<file path="config.mk">
export PLATFORM = asap7
export DESIGN_NAME = m10_stopwatch_ctrl
export DESIGN_NICKNAME = d
export VERILOG_FILES = /design/src/rtl/m10_stopwatch_ctrl.sv
export SDC_FILE = /design/constraint.sdc
export NUM_CORES = 1
export LEC_CHECK = 0
export ABC_AREA = 1
export BUFFER_PORTS_ARGS = -buffer_cell BUFx3_ASAP7_75t_R
export CAP_MARGIN = 20
export CELL_PAD_IN_SITES_DETAIL_PLACEMENT = 0
export CELL_PAD_IN_SITES_GLOBAL_PLACEMENT = 1
export CORE_UTILIZATION = 45
export CORNER = BC
export CTS_BUF_LIST = BUFx8_ASAP7_75t_R
export DETAILED_ROUTE_END_ITERATION = 10
export GPL_TIMING_DRIVEN = 0
export HOLD_SLACK_MARGIN = 3.0
export PLACE_DENSITY = 0.95
export SYNTH_ARGS = -nofsm -noshare
export SYNTH_HDL_FRONTEND = slang
export SYNTH_SLANG_ARGS = --single-unit
export TNS_END_PERCENT = 30
</file>
<file path="constraint.sdc">
# times in ps, capacitances in fF
create_clock -name clk -period 300 [get_ports clk]
set_input_delay 60 -clock clk [delete_from_list [all_inputs] [get_ports clk]]
set_output_delay 60 -clock clk [all_outputs]
set_load 2 [all_outputs]
</file>
<file path="src/rtl/m10_stopwatch_ctrl.sv">
// BCD stopwatch sequencer for a chain of external mod-10 digit counters.
// Generates the count tick, the ripple-free carry enables, a lap-freezable display and a sticky overflow flag.
//
// state | meaning
// CLR   | one-cycle clear of counters, prescaler, overflow and lap freeze
// IDLE  | cleared and waiting for start_stop
// RUN   | prescaler advancing, ticks enable the digit chain
// STOP  | paused, prescaler phase held for resume
module m10_stopwatch_ctrl #(
   parameter int NDIG     = 4,
   parameter int PRESCALE = 10
) (
   input  logic                clk,
   input  logic                reset,
   input  logic                start_stop,
   input  logic                clear,
   input  logic                lap,
   input  logic [4*NDIG-1:0]   digit_q,
   output logic [NDIG-1:0]     cnt_pause,
   output logic                cnt_clr,
   output logic [4*NDIG-1:0]   disp,
   output logic                running,
   output logic                lap_frozen,
   output logic                ovf
);

   localparam int PW = (PRESCALE > 2) ? $clog2(PRESCALE) : 1;
   localparam logic [PW-1:0] PMAX = PW'(PRESCALE - 1);

   localparam logic [1:0] ST_CLR  = 2'd0;
   localparam logic [1:0] ST_IDLE = 2'd1;
   localparam logic [1:0] ST_RUN  = 2'd2;
   localparam logic [1:0] ST_STOP = 2'd3;

   logic [1:0]    state;
   logic [1:0]    state_nxt;
   logic [PW-1:0] pcnt;
   logic [PW-1:0] pcnt_nxt;
   logic          tick;
   logic          lap_toggle;
   logic [NDIG:0] carry;

   assign tick    = (state == ST_RUN) && (pcnt == PMAX);
   assign cnt_clr = (state == ST_CLR);

   // carry[i] means every digit below i reads 9 during a tick; carry[NDIG] is full overflow
   always_comb begin
      carry    = '0;
      carry[0] = tick;
      for (int i = 0; i < NDIG; i++) begin
         carry[i+1] = carry[i] && (digit_q[4*i +: 4] == 4'd9);
      end
   end

   assign cnt_pause = ~carry[NDIG-1:0];

   always_comb begin
      state_nxt = state;
      pcnt_nxt  = pcnt;
      case (state)
         ST_CLR: begin
            state_nxt = ST_IDLE;
            pcnt_nxt  = '0;
         end
         ST_IDLE: begin
            if (clear) begin
               state_nxt = ST_CLR;
            end else if (start_stop) begin
               state_nxt = ST_RUN;
               pcnt_nxt  = '0;
            end
         end
         ST_RUN: begin
            pcnt_nxt = (pcnt == PMAX) ? '0 : pcnt + PW'(1);
            if (clear) begin
               state_nxt = ST_CLR;
            end else if (start_stop) begin
               state_nxt = ST_STOP;
            end
         end
         ST_STOP: begin
            if (clear) begin
               state_nxt = ST_CLR;
            end else if (start_stop) begin
               state_nxt = ST_RUN;
            end
         end
      endcase
   end

   // lap loses to clear and start_stop arriving in the same cycle
   assign lap_toggle = lap && !clear && !start_stop &&
                       ((state == ST_RUN) || (state == ST_STOP));

   always_ff @(posedge clk or negedge reset) begin
      if (!reset) begin
         state      <= ST_CLR;
         pcnt       <= '0;
         running    <= 1'b0;
         ovf        <= 1'b0;
         lap_frozen <= 1'b0;
         disp       <= '0;
      end else begin
         state   <= state_nxt;
         pcnt    <= pcnt_nxt;
         running <= (state_nxt == ST_RUN);
         if (state == ST_CLR) begin
            ovf        <= 1'b0;
            lap_frozen <= 1'b0;
         end else begin
            if (carry[NDIG]) begin
               ovf <= 1'b1;
            end
            if (lap_toggle) begin
               lap_frozen <= ~lap_frozen;
            end
         end
         if (!lap_frozen) begin
            disp <= digit_q;
         end
      end
   end

endmodule

</file>
### Word-level counts from Yosys, hierarchy flattened

Index checks and enable logic that the tools add are counted.

| word-level totals | value |
|---|---|
| bits in registers | 25 |

| cells by class | value |
|---|---|
| multiplexer cells | 13 |
| bitwise gates (word level) | 2 |
| equality and inequality tests | 11 |
| add/subtract/negate cells | 1 |
| reductions and logical operators | 17 |

Operator list:

| operator | count |
|---|---|
| 4-bit == test (second input constant) | 5 |
| 4-bit two-way mux | 3 |
| 4-bit one-hot mux with 3 select lines | 1 |
| 1-bit logical AND | 8 |
| 2-bit two-way mux | 4 |
| 2-bit == test (second input constant) | 3 |
| 2-bit one-hot mux with 3 select lines | 1 |
| 4-bit by 1-bit adder with 4-bit output (second input constant) | 1 |
| 1-bit two-way mux | 4 |
| 2-bit != test (second input constant) | 2 |
| 4-bit NOT | 1 |
| 2-bit nonzero test | 2 |
| 3-bit AND reduction | 1 |
| 3-bit nonzero test | 1 |
| 2-bit by 1-bit == test with 1-bit output (second input constant) | 1 |
| 1-bit logical NOT | 2 |
| 2-bit logical NOT | 1 |
| 2-bit OR reduction | 1 |
| 1-bit logical OR | 1 |
| 1-bit NOT | 1 |

### Longest topological paths before layout

Gate-level depths: netlist of run 1.

| depth | value |
|---|---|
| word-level depth | 8 |
| depth in mapped cells | 6 |

### Worst setup path before layout of run 1

No wires, ideal clock.

| timing | value |
|---|---|
| path type | flip-flop to output port |
| start point | register pcnt[0] |
| end point | output cnt_pause[3] |
| arrival | 125.8 ps |
| stages on the path, launching flop included | 5 |
| buffers on the path | 0 |
| data required time | 240.0 ps |
| setup slack | 114.2 ps |
| cells stage by stage | DFFASRHQNx1 > NOR2x1 > NAND3x2 > NOR3x2 > NAND2x1 |

| on the way | value |
|---|---|
| longest elaborated chain between the ends | 6 |

RTL lines:

| element | line | RTL |
|---|---|---|
| start: declaration | 37 | `logic [PW-1:0] pcnt;` |
| start signal: assignment | 105 | `pcnt <= pcnt_nxt;` |
| 4-bit == test | 43 | `assign tick = (state == ST_RUN) && (pcnt == PMAX);` |
| 1-bit logical AND | 43 |  |
| 1-bit logical AND (3 in a row) | 51 | `carry[i+1] = carry[i] && (digit_q[4*i +: 4] == 4'd9);` |
| 4-bit NOT | 55 | `assign cnt_pause = ~carry[NDIG-1:0];` |
| end: declaration | 19 | `output logic [NDIG-1:0] cnt_pause,` |

Every way passes these cells.

### Worst setup path in the final report of run 1

Same ends and word-level chain as after synthesis.

==> summary.md, run 1 <==
| Metric | Value |
|---|---|
| Outcome | finished, final reports clean |
| Fmax | 4178 MHz |
| Ratio of cells with drive above 1 in the final layout | 0.3204 |
| Count of nets after finishing | 228 |
| Top-area cell type share of the netlist area | 0.5019 |
| Data arrival, critical path | 179 ps |
| Clock latency at the later pin of the worst-skew pair | 34 ps |
| Total routed wirelength | 346 um |
| Hold Crit Class | input pin to async pin |
| Avg WL per Cell | 1.373 um |
| Required time reported for the critical path endpoint | 240 ps |
| Cell types with the largest area share after synthesis | DFFASRHQNx1 50%, NOR2x1 11%, AO21x1 8.3%, INVx1 6.5%, NAND2x1 2.8% |
| TritonCTS Buffers | 3 |
| Max rail drop VDD | 0.004606 V |
| Total of hold buffers inserted after clock tree synthesis | 0 |
| GPL Wtd Cong | 0.4991 |
| Total negative slack for setup checks | 0 ps |
| Endpoint type of the worst setup path | output pin |
| Slew at the pin closest to its max-slew limit | 55.81 ps |
| Final Max Tran Viols | 0 |
| Minimum setup slack after placement | 90.06 ps |
| Number of max-cap violations | 0 |
| Chip Width | 8.477 um |
| Sum of overflow across all layers after global routing | 0 |
| Clock sink total | 25 |
| DPL Wire Length | 292.4 um |
| Largest net degree at the start of global routing | 26 |
| Initial drt markers | 47 |
| Drt first pass iters | 3 |
| Number of I/O pins | 45 |
| Deepest clock path buffer count | 2 |
| Time the final worst path needs with I/O delays and setup | 239.3 ps |
| Number of cells upsized or downsized after cts | 0 |
| Filler Cells Inserted | 231 |
| Total Die Area | 71.86 um^2 |
| Sequential-to-total area share from yosys stat | 0.5019 |
| Mapped cell area | 18.88 um^2 |
| Worst slew margin | 0.8256 |
| DR vias/cell | 5.179 |
| Number of core rows | 23 |
| Yosys top cell by area | DFFASRHQNx1 |
| Hold Vio Cnt, Final | 0 |
| Depth of the CTS H-tree | 1 |
| Detailed-route via count | 1,305 |
| Critical path class | flop to output pin |
| Clk root buf | BUFx8 |
| Setup Buffers After CTS | 0 |
| RSZ-0062 raised after global routing | no |
| Total global-route track usage | 0.06383 |
| Core area | 39.91 um^2 |
| Sequential cell area | 9.477 um^2 |
| Syn. warnings | 1 |
| Final worst setup slack | 60.67 ps |
| Layout Area Growth over Synthesis | 36.06% |
| Standard cell area after detailed placement | 25.12 um^2 |
| #FFs+latches synth | 25 |
| Remaining antenna violation count | 0 |
| Post-route standard cell area excluding fillers | 25.69 um^2 |
| Synthesized area per cell | 0.1409 um^2 |
| Final hold slack | 28.69 ps |
| Clock skew | 1.369 ps |
| Area of combinational cells with multiple inputs | 7.480 um^2 |
| Largest fanout on the critical path | 5 |
| Synthesized netlist cell count | 134 |
| Power density over cell area | 14,370 mW/mm^2 |
| Startpoint types | flop |
| Clock-pin slew on the worst setup and hold paths | 13 ps |
| Number of global-route vias before repair | 1,388 |
| Final setup violation count | 0 |
| Static Leak | 12.04 nW |
| TritonCTS clock tree | built |
| Quantity of I/O buffers inserted on ports | 44 |
| Post-route clock period utilization | 0.7978 |
| DRC viols | 0 |
| First-pass GRT wire length | 576 um |
| Number of distinct library cell variants in the gate-level netlist after synthesis | 26 |
| Number of antenna cells inserted | 0 |
| Starting utilization of the core area | 0.4731 |
| Vertical die dimension | 8.477 um |
## worst paths after layout
kind | startpoint | end | slack [ps] | depth (start not counted)
min | reset | state[1] | 29 | 1
min reg2reg | ovf | ovf | 40 | 1
min in group clk | clear | state[1] | 31 | 2
max reg2reg | pcnt[0] | ovf | 154 | 5
max | pcnt[0] | cnt_pause[3] | 61 | 5
max in group asynchronous | reset | disp[2] | 257 | 1
## cell type report
cell class | instances | share of cell area
buffer | 6 | 0.02043
clock inverter | 1 | 0.001703
tie | 25 | 0.04257
inverter | 30 | 0.05278
multi-input combinational | 72 | 0.2911
clock buffer | 3 | 0.02043
sequential | 25 | 0.3689
tap | 46 | 0.05221
timing repair buffer | 44 | 0.1498
## through the flow
stage          cells  total power, mW    util
2_1_floorplan    158           0.2413       -
3_3_place_gp     248           0.2869  0.6295
3_5_place_dp     248           0.2888  0.6295
4_1_cts          252           0.3719  0.6438
5_1_grt          252           0.3815  0.6438
6_report         252           0.3692  0.6438
## cells by family (layout without fill, tap and decap cells)
family / after synthesis / in the layout / share of synthesized area
xor+xnor: 3 / 3 / 0.02548
simple gates: 43 / 43 / 0.2324
buf+inv: 36 / 84 / 0.09961
flops: 25 / 25 / 0.5019
compound gates: 26 / 26 / 0.1382
other cells: 1 / 25 / 0.002317
## per-layer routing
layer	global-route usage	wire, um	part of all wire	up-vias
M1	-	-	-	524
M2	0.1261	117	0.34	676
M3	0.1343	167	0.48	81
M4	0.02799	36	0.10	24
M5	0.02438	25	0.072	0
M6	0	0	0	0
M7	0	0	0	-
## critical path: stages (launching register included)
cell         delay (ps)
DFFASRHQNx1          57
NOR2x1               22
NAND3x2              24
NOR3x2               15
NAND2x1              10
BUFx3                14
## sequential cells by signal, indices dropped and copies added, names as in the netlist
register / flops
ovf: 1
pcnt: 4
running: 1
disp: 16
lap_frozen: 1
state: 2
## Yosys cell counts
cell,count
AND2x2,4
AND3x1,2
AND4x1,1
AO21x1,18
AO21x2,1
AO32x1,2
AOI211x1,1
AOI21x1,2
BUFx2,4
BUFx3,1
BUFx6f,1
DFFASRHQNx1,25
INVx1,28
INVx2,1
INVx3,1
NAND2x1,6
NAND3x1,2
NAND3x2,1
NOR2x1,23
NOR2x2,1
NOR3x2,1
OAI22x1,2
OR3x1,2
TIEHIx1,1
XNOR2x2,2
XOR2x2,1
## power by group
| group | internal, mW | switching (mW) |
|---|---|---|
| clock network | 0.0463 | 0.0371 |
| logic | 0.0667 | 0.0709 |
| registers | 0.128 | 0.0203 |
## cells in the final DEF, fill, tap and decap left out
| cell type | synthesis | final |
|---|---|---|
| BUFx3 | 1 | 45 |
| INVx1 | 28 | 29 |
| DFFASRHQNx1 | 25 | 25 |
| TIEHIx1 | 1 | 25 |
| NOR2x1 | 23 | 23 |
| AO21x1 | 18 | 18 |
| NAND2x1 | 6 | 6 |
| BUFx2 | 4 | 4 |
| AND2x2 | 4 | 4 |
| BUFx8 | 0 | 3 |
| AOI21x1 | 2 | 2 |
| NAND3x1 | 2 | 2 |
| AO32x1 | 2 | 2 |
| AND3x1 | 2 | 2 |
| OR3x1 | 2 | 2 |
| XNOR2x2 | 2 | 2 |
| OAI22x1 | 2 | 2 |
| BUFx6f | 1 | 1 |
| INVx3 | 1 | 1 |
| NOR2x2 | 1 | 1 |
| NAND3x2 | 1 | 1 |
| NOR3x2 | 1 | 1 |
| AOI211x1 | 1 | 1 |
| INVx2 | 1 | 1 |
| XOR2x2 | 1 | 1 |
| AO21x2 | 1 | 1 |
| AND4x1 | 1 | 1 |
(Power assumes the default switching activity.)
==> run 2: changes to the inputs <==
- ABC_AREA: 1 -> 0
- CORE_UTILIZATION: 45 -> 41
- PLACE_DENSITY: 0.95 -> 0.89
- clock period: 300 -> 250 ps (I/O delays scaled with it)
==> summary.md, run 2 <==
| Metric | Value |
|---|---|
| Mapped cell area | 19.16 um^2 (+1.5%) |
| Power density over cell area | 17,700 mW/mm^2 (+23%) |
| Sequential-to-total area share from yosys stat | 0.4947 (-0.007258) |
| Syn. warnings | 1 (unchanged) |
| Number of antenna cells inserted | 0 (unchanged) |
| Cell with the most instances after synthesis | INVx1 |
| Quantity of I/O buffers inserted on ports | 44 (unchanged) |
| Largest net degree at the start of global routing | 26 (unchanged) |
| Final worst setup slack | 18.38 ps (-42.29 ps) |
| Chip Width | 8.835 um (+4.2%) |
| Total of hold buffers inserted after clock tree synthesis | 0 (unchanged) |
| Synthesized netlist cell count | 141 (+5.2%) |
| Number of cells upsized or downsized after cts | 0 (unchanged) |
| Total global-route track usage | 0.06224 (-0.001589) |
| Detailed-route via count | 1,415 (+8.4%) |
| Static Leak | 13.16 nW (+9.3%) |
| Number of distinct library cell variants in the gate-level netlist after synthesis | 27 (+3.8%) |
| Vertical die dimension | 8.835 um (+4.2%) |
| RSZ-0062 raised after global routing | no |
| Initial drt markers | 19 (-60%) |
| Slew at the pin closest to its max-slew limit | 55.19 ps (-0.6163 ps) |
| Depth of the CTS H-tree | 1 (unchanged) |
| Number of max-cap violations | 0 (unchanged) |
| Post-route standard cell area excluding fillers | 26.10 um^2 (+1.6%) |
| Clock-pin slew on the worst setup and hold paths | 13 ps (about the same) |
| Clk root buf | BUFx8 |
| DR vias/cell | 5.380 (+3.9%) |
| Number of I/O pins | 45 (unchanged) |
| Number of global-route vias before repair | 1,373 (-1.1%) |
| Count of nets after finishing | 235 (+3.1%) |
| Core area | 45.93 um^2 (+15%) |
| Clock latency at the later pin of the worst-skew pair | 35 ps (about the same) |
| Share of flip-flops with an asynchronous set or reset | 1.000 (unchanged) |
| Setup Buffers After CTS | 0 (unchanged) |
| Cell types with the largest area share after synthesis | DFFASRHQNx1 49%, INVx1 8.0%, AO21x1 7.8%, AND2x2 6.8%, NAND2x1 2.7% |
| Startpoint of the lowest-slack register-to-register path | state[1] |
| Remaining antenna violation count | 0 (unchanged) |
| Top delay family on crit path | simple AND/OR/NAND/NOR gates |
| Most numerous cell types in the synthesized netlist | 35 x INVx1, 25 x DFFASRHQNx1, 17 x AO21x1 |
| Reg2reg path depth | 5 (unchanged) |
| DRC viols | 0 (unchanged) |
| Final Max Tran Viols | 0 (unchanged) |
| Flip-flop count of the largest register, all copies and words added | 16 (unchanged) |
| TritonCTS clock tree | built |
| Critical path origin | state[1] |
| Yosys top cell by area | DFFASRHQNx1 |
| GPL Wtd Cong | 0.5006 (+0.30%) |
| Max rail drop VDD | 0.003813 V (-17%) |
| Outcome | finished, final reports clean |
| Commonest non-fill, non-tap cells in the layout | 45 x BUFx3, 35 x INVx1, 25 x DFFASRHQNx1, 25 x TIEHIx1, 17 x AO21x1 |
| Total Die Area | 78.06 um^2 (+8.6%) |
| DPL Wire Length | 300 um (+2.6%) |
| Worst path depth | 6 (+1) |
| Worst slew margin | 0.8275 (+0.001926) |
| Drt first pass iters | 2 (-1) |
| Top flip-flop cell by instance count after synthesis | DFFASRHQNx1 |
| First-pass GRT wire length | 613 um (+6.4%) |
| Top-area cell type share of the netlist area | 0.4947 (-0.007258) |
| Capture instance of the worst register-to-register path | ovf |
| Hold Crit Class | input pin to async pin |
| #FFs+latches synth | 25 (unchanged) |
| Time the final worst path needs with I/O delays and setup | 231.6 ps |
| Synthesized area per cell | 0.1359 um^2 (-3.6%) |
| Deepest clock path buffer count | 2 (unchanged) |
| Critical path cell sequence | BUFx6f > INVx5 > AND2x4 > AND5x2 > NAND3x1 > BUFx3 |
| Clock sink total | 25 (unchanged) |
| Number of core rows | 25 (+8.7%) |
| Most common library cell in the layout ignoring fill and taps | BUFx3 |
| Layout Area Growth over Synthesis | 36.23% |
| Sum of overflow across all layers after global routing | 0 (unchanged) |
| Biggest register | disp |
| Fmax | 4317 MHz |
| Startpoint types | flop |
| Post-route clock period utilization | 0.9265 |
| Minimum setup slack after placement | 41.75 ps (-48.31 ps) |
| Standard cell area after detailed placement | 25.52 um^2 (+1.6%) |
| TritonCTS Buffers | 3 (unchanged) |
| Largest registers in the final layout | disp x16, pcnt x4, state x2 |
| Hold Vio Cnt, Final | 0 (unchanged) |
| Ratio of cells with drive above 1 in the final layout | 0.3850 (+0.06459) |
| Buffers & Inverters on Critical Path | 3 (+2) |
| Endpoint type of the worst setup path | output pin |
| Data arrival, critical path | 182 ps (+2 ps) |
| Worst path slowest cell | DFFASRHQNx1 |
| Total negative slack for setup checks | 0 ps (unchanged) |
| Critical path class | flop to output pin |
| Final setup violation count | 0 (unchanged) |
| Largest incremental delay on the critical path | 43 ps (-14 ps) |
| Avg WL per Cell | 1.403 um (+2.2%) |
| Reg2Reg Setup Slack | 95 ps (-59 ps) |
| Clock skew | 1.015 ps (-0.3540 ps) |
| CP endpoint | cnt_pause[3] |
| Starting utilization of the core area | 0.4171 (-0.05601) |
| Required time reported for the critical path endpoint | 200 ps (-40 ps) |
| Total routed wirelength | 369 um (+6.6%) |
| Largest fanout on the critical path | 8 (+3) |
==> run 2: cell count changes after synthesis, moves of 2 or more <==
cell     before  now
OAI22x1       2    0
OR5x1         0    2
AND4x1        1    3
OA21x2        0    5
OR4x1         0    3
XNOR2x2       2    0
OAI21x1       0    3
OA211x2       0    2
INVx1        28   35
AO31x2        0    2
NOR2x1       23    6
AND2x2        4   15
AOI21x1       2    0
==> run 2: layout make-up <==
class / instances / area, um^2
Timing Repair Buffer: 44 / 3.849
Sequential cell: 25 / 9.477
Clock inverter: 1 / 0.05832
Multi-Input combinational cell: 73 / 7.494
Tap cell: 50 / 1.458
Buffer: 5 / 0.4520
Inverter: 37 / 1.691
Fill cell: 282 / 19.83
Tie cell: 25 / 1.094
Clock buffer: 3 / 0.5249
==> run 2: worst min-delay path by stage <==
stage	start	to	slack [ps]
final	reset	disp[5]	20
after global routing	reset	disp[0]	21
after CTS	reset	pcnt[3]	21
after detailed placement	disp[3]	disp[3]	47
after global placement	disp[4]	disp[4]	47
after floorplan	reset	disp[0]	33
==> run 2: kinds of logic (layout without fill, tap and decap cells) <==
kind of cell           after synthesis  count (layout)  synth area share
buffers and inverters               42              90            0.1119
other                                1              25          0.002283
DFF                                 25              25            0.4947
AOI/OAI and AO/OA                   31              31            0.1728
and+or+nand+nor                     42              42            0.2184
==> run 2: worst register-to-register path, stage delays in order, from the launching register on <==
cell and delay [ps]:
DFFASRHQNx1 43, BUFx6f 19, INVx5 8, AND2x4 16, AND5x2 37, AO31x2 20
==> run 2: per-stage QoR <==
step	hold slack (ps)	power (mW)	std cells	util
final	19.54	0.4621	263	0.5683
after global placement	46.85	0.3618	259	0.5556
after detailed placement	47.09	0.3632	259	0.5556
after global routing	20.94	0.4787	263	0.5683
after CTS	20.75	0.4656	263	0.5683
after floorplan	33.10	0.3038	165	-
==> run 2: layer usage <==
metal / up-vias / global-route usage / wire length (um)
M1: 564 / - / -
M2: 742 / 0.1388 / 146
M3: 85 / 0.1178 / 169
M4: 24 / 0.02236 / 36
M5: 0 / 0.02623 / 17
M6: 0 / 0 / 0
M7: - / 0 / 0
==> run 2: power breakdown <==
| group | switching (mW) | internal [mW] |
|---|---|---|
| Clock | 0.0472 | 0.0559 |
| Combinational | 0.100 | 0.0908 |
| Sequential | 0.0136 | 0.154 |
| Total | 0.161 | 0.301 |
==> run 3: changes to the inputs <==
- BUFFER_PORTS_ARGS: -buffer_cell BUFx3_ASAP7_75t_R -> -buffer_cell BUFx2_ASAP7_75t_R
==> summary.md, run 3 (synthesis results as in run 2) <==
| Metric | Value |
|---|---|
| Outcome | finished, final reports clean |
| Final setup violation count | 0 (unchanged) |
| Startpoint of the lowest-slack register-to-register path | state[1] |
| DR vias/cell | 5.251 (-2.4%) |
| RSZ-0062 raised after global routing | no |
| Total routed wirelength | 367 um (-0.54%) |
| Number of global-route vias before repair | 1,338 (-2.5%) |
| Clock skew | 1.486 ps (+0.4704 ps) |
| Endpoint type of the worst setup path | output pin |
| GPL Wtd Cong | 0.5079 (+1.5%) |
| Slew at the pin closest to its max-slew limit | 78.59 ps (+23.39 ps) |
| Total Die Area | 78.06 um^2 (unchanged) |
| Avg WL per Cell | 1.395 um (-0.54%) |
| TritonCTS Buffers | 3 (unchanged) |
| Chip Width | 8.835 um (unchanged) |
| Share of total power consumed by net switching | 0.3541 (+0.005834) |
| Number of antenna cells inserted | 0 (unchanged) |
| Time the final worst path needs with I/O delays and setup | 232.4 ps (+0.7608 ps) |
| Number of max-cap violations | 0 (unchanged) |
| Most common library cell in the layout ignoring fill and taps | BUFx2 |
| Hold Vio Cnt, Final | 0 (unchanged) |
| Quantity of I/O buffers inserted on ports | 44 (unchanged) |
| Count of nets after finishing | 235 (unchanged) |
| Critical path class | flop to output pin |
| Starting utilization of the core area | 0.4171 (unchanged) |
| Startpoint types | flop |
| Max rail drop VDD | 0.003632 V (-4.8%) |
| Largest fanout on the critical path | 8 (unchanged) |
| Number of cells upsized or downsized after cts | 0 (unchanged) |
| Depth of the CTS H-tree | 1 (unchanged) |
| Largest incremental delay on the critical path | 43 ps (about the same) |
| Post-route clock period utilization | 0.9295 (+0.003043) |
| Data arrival, critical path | 182 ps (about the same) |
| Layout Area Growth over Synthesis | 32.88% |
| TritonCTS clock tree | built |
| Worst path slowest cell | DFFASRHQNx1 |
| Core area | 45.93 um^2 (unchanged) |
| Filler Cells Inserted | 273 (-3.2%) |
| Number of I/O pins | 45 (unchanged) |
| Final hold slack | 25.81 ps (+6.264 ps) |
| Reg2Reg Setup Slack | 94 ps (about the same) |
| Final Max Tran Viols | 0 (unchanged) |
| Hold Crit Class | input pin to async pin |
| Largest net degree at the start of global routing | 26 (unchanged) |
| Capture instance of the worst register-to-register path | ovf |
| Total of hold buffers inserted after clock tree synthesis | 0 (unchanged) |
| Ratio of cells with drive above 1 in the final layout | 0.3850 (unchanged) |
| Clock network fraction of total power | 0.228 (+0.005) |
| Clock sink total | 25 (unchanged) |
| Biggest register | disp |
| Total internal power | 290.8 uW (-3.4%) |
| Clock latency at the later pin of the worst-skew pair | 35 ps (about the same) |
| Clock-pin slew on the worst setup and hold paths | 13 ps (about the same) |
| DPL Wire Length | 298.3 um (-0.57%) |
| Sequential Power Share | 0.373 (+0.009) |
| Number of core rows | 25 (unchanged) |
| Largest registers in the final layout | disp x16, pcnt x4, state x2 |
| Reg2reg path depth | 5 (unchanged) |
| Vertical die dimension | 8.835 um (unchanged) |
| Critical path cell sequence | BUFx6f > INVx5 > AND2x4 > AND5x2 > NAND2x1 > BUFx2 |
| Setup Buffers After CTS | 0 (unchanged) |
| First-pass GRT wire length | 618 um (+0.82%) |
| Commonest non-fill, non-tap cells in the layout | 47 x BUFx2, 35 x INVx1, 25 x DFFASRHQNx1, 25 x TIEHIx1, 17 x AO21x1 |
| Clk root buf | BUFx8 |
| Power density over cell area | 17,690 mW/mm^2 (-0.10%) |
| Worst slew margin | 0.7544 (-0.07310) |
| Deepest clock path buffer count | 2 (unchanged) |
| Static Leak | 12.06 nW (-8.4%) |
| Initial drt markers | 12 (-7) |
| Total negative slack for setup checks | 0 ps (unchanged) |
| Total global-route track usage | 0.06253 (+0.0002884) |
| Net switching power figure | 159.4 uW (-0.92%) |
| Drt first pass iters | 4 (+2) |
| Fmax | 4303 MHz (-0.33%) |
| Overall power of the completed layout | 450.2 uW (-2.6%) |
| DRC viols | 0 (unchanged) |
| Sum of overflow across all layers after global routing | 0 (unchanged) |
| Remaining antenna violation count | 0 (unchanged) |
| Flip-flop count of the largest register, all copies and words added | 16 (unchanged) |
| Required time reported for the critical path endpoint | 200 ps (about the same) |
| Detailed-route via count | 1,381 (-2.4%) |
| Combinational fraction of design power | 0.399 (-0.014) |
[run 3: changes by cell type in the layout (fill, tap and decap cells not counted)]
cell   before  now
BUFx3      45    1
BUFx2       3   47
[run 3: cell type report]
cell class              instances  area, um^2  share of cell area
flip-flops and latches         25       9.477              0.3723
multi-input cells              73       7.494              0.2944
repair buffers                 44       3.208              0.1260
inverters                      37       1.691             0.06644
well taps                      50       1.458             0.05727
tie cells                      25       1.094             0.04296
clock buffers                   3      0.5249             0.02062
plain buffers                   5      0.4520             0.01775
clock inverters                 1     0.05832            0.002291
[run 3: layer usage]
layer,vias to the layer above,routed length (um),global-route usage
M7,-,0,0
M4,21,41,0.02503
M2,715,138,0.1432
M1,564,-,-
M6,0,0,0
M3,81,169,0.1158
M5,0,17,0.02288
[run 3: critical path, delay by kind of cell, from the launching register on]
| kind | cells | cell delay (ps) |
|---|---|---|
| buffers and inverters | 3 | 42 |
| flip-flops | 1 | 43 |
| AND/OR/NAND/NOR | 3 | 61 |
[run 3: through the flow]
step | util | cells | cell area [um^2] | setup WS, ps
after CTS | 0.5543 | 263 | 25.46 | 17.56
after global routing | 0.5543 | 263 | 25.46 | 12.14
after floorplan | - | 165 | 20.21 | 70.19
after detailed placement | 0.5416 | 259 | 24.87 | 38.68
after global placement | 0.5416 | 259 | 24.87 | 38.83
final | 0.5543 | 263 | 25.46 | 17.62
[run 3: power groups by stage]
| stage | clock (mW) | combinational [mW] | sequential [mW] |
|---|---|---|---|
| 6_report | 0.103 | 0.180 | 0.168 |
| 3_3_place_gp | 0 | 0.180 | 0.171 |
| 2_1_floorplan | 0 | 0.135 | 0.169 |
| 3_5_place_dp | 0 | 0.181 | 0.171 |
| 5_1_grt | 0.108 | 0.190 | 0.169 |
| 4_1_cts | 0.105 | 0.181 | 0.168 |
[run 3: worst max path at each step]
stage | start | to | slack, ps | cells past startpoint
2_1_floorplan | digit_q[2] | cnt_pause[3] | 70 | 4
3_3_place_gp | digit_q[2] | cnt_pause[3] | 39 | 6
3_5_place_dp | digit_q[2] | cnt_pause[3] | 39 | 6
4_1_cts | state[1] | cnt_pause[3] | 18 | 6
5_1_grt | state[1] | cnt_pause[3] | 12 | 6
6_report | state[1] | cnt_pause[1] | 18 | 6
